[src/rtl/front_panel_cmd.sv]
// Front-panel command decoder: debounced toggles become one-shot examine/examine-next/deposit strobes and a run/stop level.
// Optional feature: define FP_AUTOREPEAT_EN to repeat EXAMINE NEXT while the toggle is held.
module front_panel_cmd #(
    parameter int DEBOUNCE_CYCLES = 50000,
    parameter int REPEAT_CYCLES   = 12500000
) (
    input  logic        clk,
    input  logic        reset,
    input  logic        sw_examine,
    input  logic        sw_examine_next,
    input  logic        sw_deposit,
    input  logic        sw_stop,
    input  logic        sw_run,
    input  logic [15:0] sense_sw,
    input  logic        stopped,
    output logic        examine,
    output logic        examine_next,
    output logic        deposit,
    output logic        run_req,
    output logic [7:0]  lo_addr,
    output logic [7:0]  hi_addr,
    output logic [7:0]  dep_data
);

    localparam int NSW     = 5;
    localparam int SW_EXAM = 0;
    localparam int SW_EXN  = 1;
    localparam int SW_DEP  = 2;
    localparam int SW_STOP = 3;
    localparam int SW_RUN  = 4;
    localparam logic [15:0] DB_LAST = 16'(DEBOUNCE_CYCLES - 1);

    if (DEBOUNCE_CYCLES < 1 || DEBOUNCE_CYCLES > 65535 ||
        REPEAT_CYCLES < 2 || REPEAT_CYCLES > 16777215) begin : g_param_check
        $error("front_panel_cmd: DEBOUNCE_CYCLES or REPEAT_CYCLES out of range");
    end

    typedef enum logic [1:0] {IDLE, LATCH, PULSE, RELEASE} state_t;
    typedef enum logic [1:0] {CMD_NONE, CMD_EXAM, CMD_EXN, CMD_DEP} cmd_t;

    logic [NSW-1:0] raw;
    logic [NSW-1:0] db;
    logic [NSW-1:0] db_q;
    logic [NSW-1:0] rise;
    logic [NSW-1:0] accept;
    logic [15:0]    db_cnt [NSW];
    logic [15:0]    sense_s1;
    logic [15:0]    sense_s2;
    state_t         state;
    state_t         state_nxt;
    cmd_t           cmd;
    cmd_t           cmd_nxt;
    logic           run_nxt;
    logic           load_addr;
    logic           exam_nxt;
    logic           exn_nxt;
    logic           dep_nxt;
    logic           rpt_fire;

    assign raw = {sw_run, sw_stop, sw_deposit, sw_examine_next, sw_examine};

    // Each toggle needs DEBOUNCE_CYCLES consecutive disagreeing samples to flip.
    always_ff @(posedge clk) begin
        if (reset) begin
            db   <= '0;
            db_q <= '0;
            // NOTE: the counter array is only five registers, so every entry is reset explicitly; a true RAM would be left unreset.
            for (int i = 0; i < NSW; i++) db_cnt[i] <= '0;
        end else begin
            // NOTE: non-blocking assignments so every register samples pre-edge values regardless of statement order.
            db_q <= db;
            for (int i = 0; i < NSW; i++) begin
                if (raw[i] == db[i]) begin
                    db_cnt[i] <= '0;
                end else if (db_cnt[i] == DB_LAST) begin
                    db[i]     <= raw[i];
                    db_cnt[i] <= '0;
                end else begin
                    db_cnt[i] <= db_cnt[i] + 16'd1;
                end
            end
        end
    end

    assign rise = db & ~db_q;

    always_comb begin
        accept = '0;
        if      (rise[SW_STOP]) accept[SW_STOP] = 1'b1;
        else if (rise[SW_EXAM]) accept[SW_EXAM] = 1'b1;
        else if (rise[SW_EXN])  accept[SW_EXN]  = 1'b1;
        else if (rise[SW_DEP])  accept[SW_DEP]  = 1'b1;
        else if (rise[SW_RUN])  accept[SW_RUN]  = 1'b1;
    end

`ifdef FP_AUTOREPEAT_EN
    localparam logic [23:0] RPT_LAST = 24'(REPEAT_CYCLES - 1);
    logic [23:0] rpt_cnt;
    logic        rpt_hold;

    // Counting starts at the initial strobe so repeats land exactly REPEAT_CYCLES apart.
    assign rpt_hold = (state == RELEASE) && (cmd == CMD_EXN) && db[SW_EXN] && stopped;
    assign rpt_fire = rpt_hold && (rpt_cnt == RPT_LAST);

    always_ff @(posedge clk) begin
        if (reset)                   rpt_cnt <= '0;
        else if (state == PULSE)     rpt_cnt <= 24'd1;
        else if (!rpt_hold || rpt_fire) rpt_cnt <= '0;
        else                         rpt_cnt <= rpt_cnt + 24'd1;
    end
`else
    assign rpt_fire = 1'b0;
`endif

    always_comb begin
        // NOTE: every output of this block gets a default first, so no path can infer a latch.
        state_nxt = state;
        cmd_nxt   = cmd;
        run_nxt   = run_req;
        load_addr = 1'b0;
        exam_nxt  = 1'b0;
        exn_nxt   = 1'b0;
        dep_nxt   = 1'b0;

        if (accept[SW_STOP])     run_nxt = 1'b0;
        else if (accept[SW_RUN]) run_nxt = 1'b1;

        case (state)
            IDLE: begin
                if (stopped) begin
                    if (accept[SW_EXAM]) begin
                        cmd_nxt   = CMD_EXAM;
                        state_nxt = LATCH;
                    end else if (accept[SW_EXN]) begin
                        cmd_nxt   = CMD_EXN;
                        state_nxt = LATCH;
                    end else if (accept[SW_DEP]) begin
                        cmd_nxt   = CMD_DEP;
                        state_nxt = LATCH;
                    end
                end
            end
            LATCH: begin
                load_addr = (cmd != CMD_EXN);
                exam_nxt  = (cmd == CMD_EXAM);
                exn_nxt   = (cmd == CMD_EXN);
                dep_nxt   = (cmd == CMD_DEP);
                state_nxt = PULSE;
            end
            PULSE: state_nxt = RELEASE;
            RELEASE: begin
                exn_nxt = rpt_fire;
                if (db == '0) state_nxt = IDLE;
            end
            default: state_nxt = IDLE;
        endcase
    end

    // Strobes are registered so they rise on the same edge the captured address does.
    always_ff @(posedge clk) begin
        if (reset) begin
            state        <= IDLE;
            cmd          <= CMD_NONE;
            run_req      <= 1'b0;
            examine      <= 1'b0;
            examine_next <= 1'b0;
            deposit      <= 1'b0;
            lo_addr      <= '0;
            hi_addr      <= '0;
            dep_data     <= '0;
            sense_s1     <= '0;
            sense_s2     <= '0;
        end else begin
            state        <= state_nxt;
            cmd          <= cmd_nxt;
            run_req      <= run_nxt;
            examine      <= exam_nxt;
            examine_next <= exn_nxt;
            deposit      <= dep_nxt;
            sense_s1     <= sense_sw;
            sense_s2     <= sense_s1;
            if (load_addr) begin
                lo_addr  <= sense_s2[7:0];
                hi_addr  <= sense_s2[15:8];
                dep_data <= sense_s2[7:0];
            end
        end
    end

endmodule
[config.mk]
export PLATFORM = ihp-sg13g2
export DESIGN_NAME = front_panel_cmd
export DESIGN_NICKNAME = d
export VERILOG_FILES = /design/src/rtl/front_panel_cmd.sv
export SDC_FILE = /design/constraint.sdc
export NUM_CORES = 1
export LEC_CHECK = 0
export ABC_AREA = 1
export BUFFER_PORTS_ARGS = -buffer_cell sg13g2_buf_2
export CAP_MARGIN = 20
export CORE_MARGIN = 20
export CORE_UTILIZATION = 53
export DETAILED_ROUTE_END_ITERATION = 8
export PLACE_DENSITY = 0.81
export SYNTH_ARGS = -nofsm -noshare
export SYNTH_HDL_FRONTEND = slang
export SYNTH_SLANG_ARGS = --single-unit
[constraint.sdc]
create_clock -name clk -period 1.4 [get_ports clk]
set_input_delay 0.21 -clock clk [delete_from_list [all_inputs] [get_ports clk]]
set_output_delay 0.21 -clock clk [all_outputs]
set_load 0.01 [all_outputs]
=== Word-level counts from Yosys, hierarchy flattened ===
Memories as Yosys holds them, arrays and structs flattened.
Cells that the tools add are included.
Widths: inputs -> output; s select.

* Input bits: 24
* Word-level logic and storage cells: 171
* Memories kept: 1
* Bits in read-only memories: 0
* Bits in writable memories: 80
* Bits in latches: 0
* Output and inout bits: 28
* Flip-flop bits (word level): 66

{| class="wikitable"
|+ Memories
! name !! depth !! width !! rd ports !! clocked after Yosys merged registers in !! write ports !! RTL line !! text
|-
| db_cnt || 5 || 16 || 5 || 0 || 5 || 46 || <nowiki>logic [15:0] db_cnt [NSW];</nowiki>
|}

* Shifts and indexed selects: 0
* Order comparisons: 0
* $add $sub $neg: 5
* Muxes and demuxes: 94
* Divide/modulo/power cells: 0
* Bitwise logic cells: 23
* Multipliers: 0
* Equality and inequality tests: 20
* Reductions and logical operators: 12

{| class="wikitable"
|+ Operators with widths
! kind !! count
|-
| $mux 16 || 15
|-
| $add 16x1->16 const B || 5
|-
| $eq 16x16->1 const B || 5
|-
| $mux 1 || 68
|-
| $mux 2 || 9
|-
| $or 1x1->1 || 15
|-
| $reduce_and 2->1 || 5
|-
| $eq 2x2->1 const B || 4
|-
| $pmux 2 s4 || 1
|-
| $ne 2x2->1 const B || 3
|-
| $not 1->1 || 6
|-
| $reduce_and 3->1 || 2
|-
| $and 5x5->5 || 1
|-
| $eq 1x1->1 || 5
|-
| $logic_not 5->1 || 1
|-
| $not 5->5 || 1
|-
| $eq 2x1->1 const B || 2
|-
| $ne 4x4->1 const B || 1
|-
| $reduce_or 2->1 || 2
|-
| $mux 3 || 1
|-
| $reduce_bool 3->1 || 1
|-
| $logic_not 2->1 || 1
|}

=== Depth between registers and ports, before layout ===
* Depth in word-level cells: 11
* Depth in mapped cells: 12
* Mapped depth without buffers: 12

=== Least setup slack after synthesis ===
Ideal clock, no wire load.

* Path kind: register to register
* Start point: memory db_cnt[0][0]
* End point: memory db_cnt[0][15]
* Path slack: 83 ps
* Path buffers: 0
* Cell stages (with the launch flop): 10
* Library setup time: 119 ps
* Arrival time: 1198 ps
* Required time: 1281 ps
* Clock period less this slack: 1317 ps
* Path through: dfrbpq_1 > nand2_2 > nor3_2 > nand4_1 > nor3_2 > nand4_1 > nor3_2 > nand2_2 > nand2b_2 > nor2b_2

{| class="wikitable"
|+ RTL lines
! item !! RTL line
|-
| from (decl) || 46
|}

==> results_dict.tcl <==
set metrics [dict create \
    outcome "complete, but fails checks" \
    failed_checks "fanout limit, setup timing" \
    clock_sinks 146 \
    dpl_cell_area_sq_um 13000 \
    skew_ns 0.00783 \
    period_share 1.04 \
    syn-mean-instance-area_sq_um 17.3 \
    totalPowerFinal_mw 10.8 \
    rows 38 \
    syn2layout_area_growth_pct 33.1 \
    vias 4906 \
    finalWeightedCongestion 0.481 \
    hold_ws_ns 0.0280 \
    antenna_found_initial 0 \
    grt_pass1_vias 4845 \
    drtPass1Iterations 4 \
    stdcell_area_sq_um 15200 \
    grt_max_degree 17 \
    numPortBuffers 51 \
    fill_cells 905 \
    grt.overflow.total 0 \
    setup_violations 2 \
    syn_area_sq_um 11400 \
    peakVddDrop_mv 24.3 \
    fin_ws_ns -0.0516 \
    cp.required_ns 1.65 \
    r2r_slack_ns -0.05 \
    yosysTopAreaCellShare 0.628 \
    p_leak_nw 469 \
    drive_gt1_frac 0.169 \
    relSlewSlack 0.894 \
    synth_common_cells "dfrbpq_1, nor2_1, inv_1" \
    clk_pin_slew_worst_paths_ns 0.02 \
    drv_fanout 1 \
    synth_ff_type "dfrbpq_1" \
    hpwl_mm 12.0 \
    hold_path_class "primary input to flip-flop" \
    powerDensity_nw_per_um2 714 \
    ff2ff_path_depth 12 \
    avgViaCountPerCell 5.04 \
    clockRootBuffer "buf_8" \
    insertion_delay_ns 0.37 \
    dp.cells 866 \
    die_height_um 187 \
    wl_per_cell_um 18.7 \
    ys_ff_latch 146 \
    max_freq_mhz 689 \
    cp.arrival_ns 1.70 \
    drtIter0Drc 240 \
    finalNetCount 986 \
    start_kind "flip-flop" \
    ys_warn_count 1 \
    cts_buffer_depth 3 \
    metal3_usage 0.103 \
    timing.rr.start "db_cnt[1][0]" \
    hold_path_startpoint "reset" \
    whs_path_depth 2 \
    grt_pass1_wl_mm 28.3 \
    routed_wl_mm 18.3 \
    grt_most_used_layer "Metal2" \
    pre_cts_ws_ns 0.0235 \
    maxCapViolCount 0 \
    reg2reg_to "db_cnt[1][14]" \
    ys_types 25 \
    timing.final.hold_violations 0 \
    start_util 0.543 \
    yosysSeqAreaShare 0.628 \
    use_metal4 0.00144 \
    taps 0 \
    pin_count 52 \
    cts_tree "built" \
    min_period_ns 1.45 \
    worst_pin_slew_ns 0.265 \
    syn-instance-count 659 \
    synth_area_leader_cell "dfrbpq_1" \
    synth_most_common_cell "dfrbpq_1" \
    ys_top_cells_by_area "dfrbpq_1, nor2_1, nor3_1, inv_1, nor2b_1" \
    whs_endpoint "db_q[3]" \
    antenna_cells 0 \
    ant_nets 0 \
    report.final.slew_viol_count 0 \
    cp-end-kind "flip-flop" \
    criticalPathCategory "flip-flop to flip-flop" \
    fp.dieArea_sq_um 34800 \
    cp_max_fo 3 \
    grtUsageTotal 0.0707 \
    cts_buffers 49 \
    grt_setup_unrepaired "true" \
    grt_use_metal2 0.188 \
    coreArea_sq_um 21000 \
    drc_errors 0 \
    finalNonFillerCells 974 \
    die_x_um 187 \
    h-tree-depth 5 \
]
-- metrics by stage --
stage	utilization	TNS, ns
3_3_place_gp	0.620	0
2_1_floorplan	-	0
3_5_place_dp	0.620	0
6_report	0.723	-0.0590
4_1_cts	0.708	0
5_1_grt	0.723	-0.808
-- state kept, by name (all words and copies together) (netlist names) --
signal        count
sense_s1         16
sense_s2         16
cmd               2
examine_next      1
state             2
dep_data          8
db_q              5
hi_addr           8
db_cnt           80
deposit           1
run_req           1
db                5
examine           1
-- metal layers --
layer	routed length (um)	up-vias
Metal5	0	-
Metal4	694	0
Metal3	7040	120
Metal2	10500	2083
Metal1	-	2703
-- logic make-up (layout without fill, tap and decap cells) --
logic type,after synthesis,in the layout,share of synthesized area
AOI/OAI and AO/OA,55,55,0.0443
xor gates and xnor gates,3,3,0.00383
other,1,146,0.000638
DFF,146,146,0.628
and+or+nand+nor,335,335,0.262
buffers and inverters,119,289,0.0607
-- worst max-delay path: stages, from the launching register on --
cell      delay (ns)
dfrbpq_2        0.19
nand2_2         0.07
nor2b_2         0.10
nand2_2         0.09
nor2b_2         0.08
nand2_2         0.08
nor3_2          0.12
nand4_1         0.16
nor3_2          0.15
buf_1           0.11
inv_2           0.03
a21oi_2         0.05
and2_1          0.09
-- cell type report --
| type | count | area, sq um | area share |
|---|---|---|---|
| clock buffer | 49 | 1500 | 0.0993 |
| clock inverter | 14 | 76.2 | 0.00503 |
| inverter | 95 | 523 | 0.0345 |
| multi-input combinational | 393 | 3610 | 0.238 |
| sequential | 146 | 7170 | 0.473 |
| tie | 146 | 1060 | 0.0699 |
| timing repair buffer | 131 | 1220 | 0.0802 |
-- power by group --
part | total, mW | switching (mW) | internal (mW)
logic | 0.200 | 0.118 | 0.0825
clock network | 4.89 | 1.47 | 3.41
registers | 5.73 | 0.0138 | 5.71
-- what timing repair did --
action / in CTS / in global routing
pin swaps: 0 / 19
setup buffers: 0 / 29
endpoints found under the hold margin: 16 / 0
cloned: 0 / 0
hold buffers: 16 / 0
setup endpoints to repair: 1 / 26
resized for setup: 1 / 28
-- cell usage in the layout (no fill, tap or decap), drive strengths merged, types with 2 or more instances in the layout --
cell type	n
buf	164
tiehi	146
dfrbpq	146
inv	109
nor2	108
nor3	91
nor2b	48
nand2	41
o21ai	27
a21oi	27
dlygate4sd3	16
nand4	12
nand3	11
nor4	7
and2	7
nand2b	6
nand3b	3
xnor2	2
-- worst max-delay path by stage --
| stage | start | end | slack (ns) | cells after the start |
|---|---|---|---|---|
| 2_1_floorplan | db_cnt[0][0] | db_cnt[0][15] | 0.08 | 9 |
| 3_3_place_gp | db_cnt[1][0] | db_cnt[1][15] | 0.09 | 11 |
| 3_5_place_dp | db_cnt[1][0] | db_cnt[1][13] | 0.02 | 11 |
| 4_1_cts | db_cnt[3][0] | db_cnt[3][13] | 0.01 | 12 |
| 5_1_grt | db_cnt[1][1] | db_cnt[1][14] | -0.13 | 12 |
| 6_report | db_cnt[1][0] | db_cnt[1][14] | -0.05 | 12 |
Note: power is estimated with default switching activity, not from simulation.
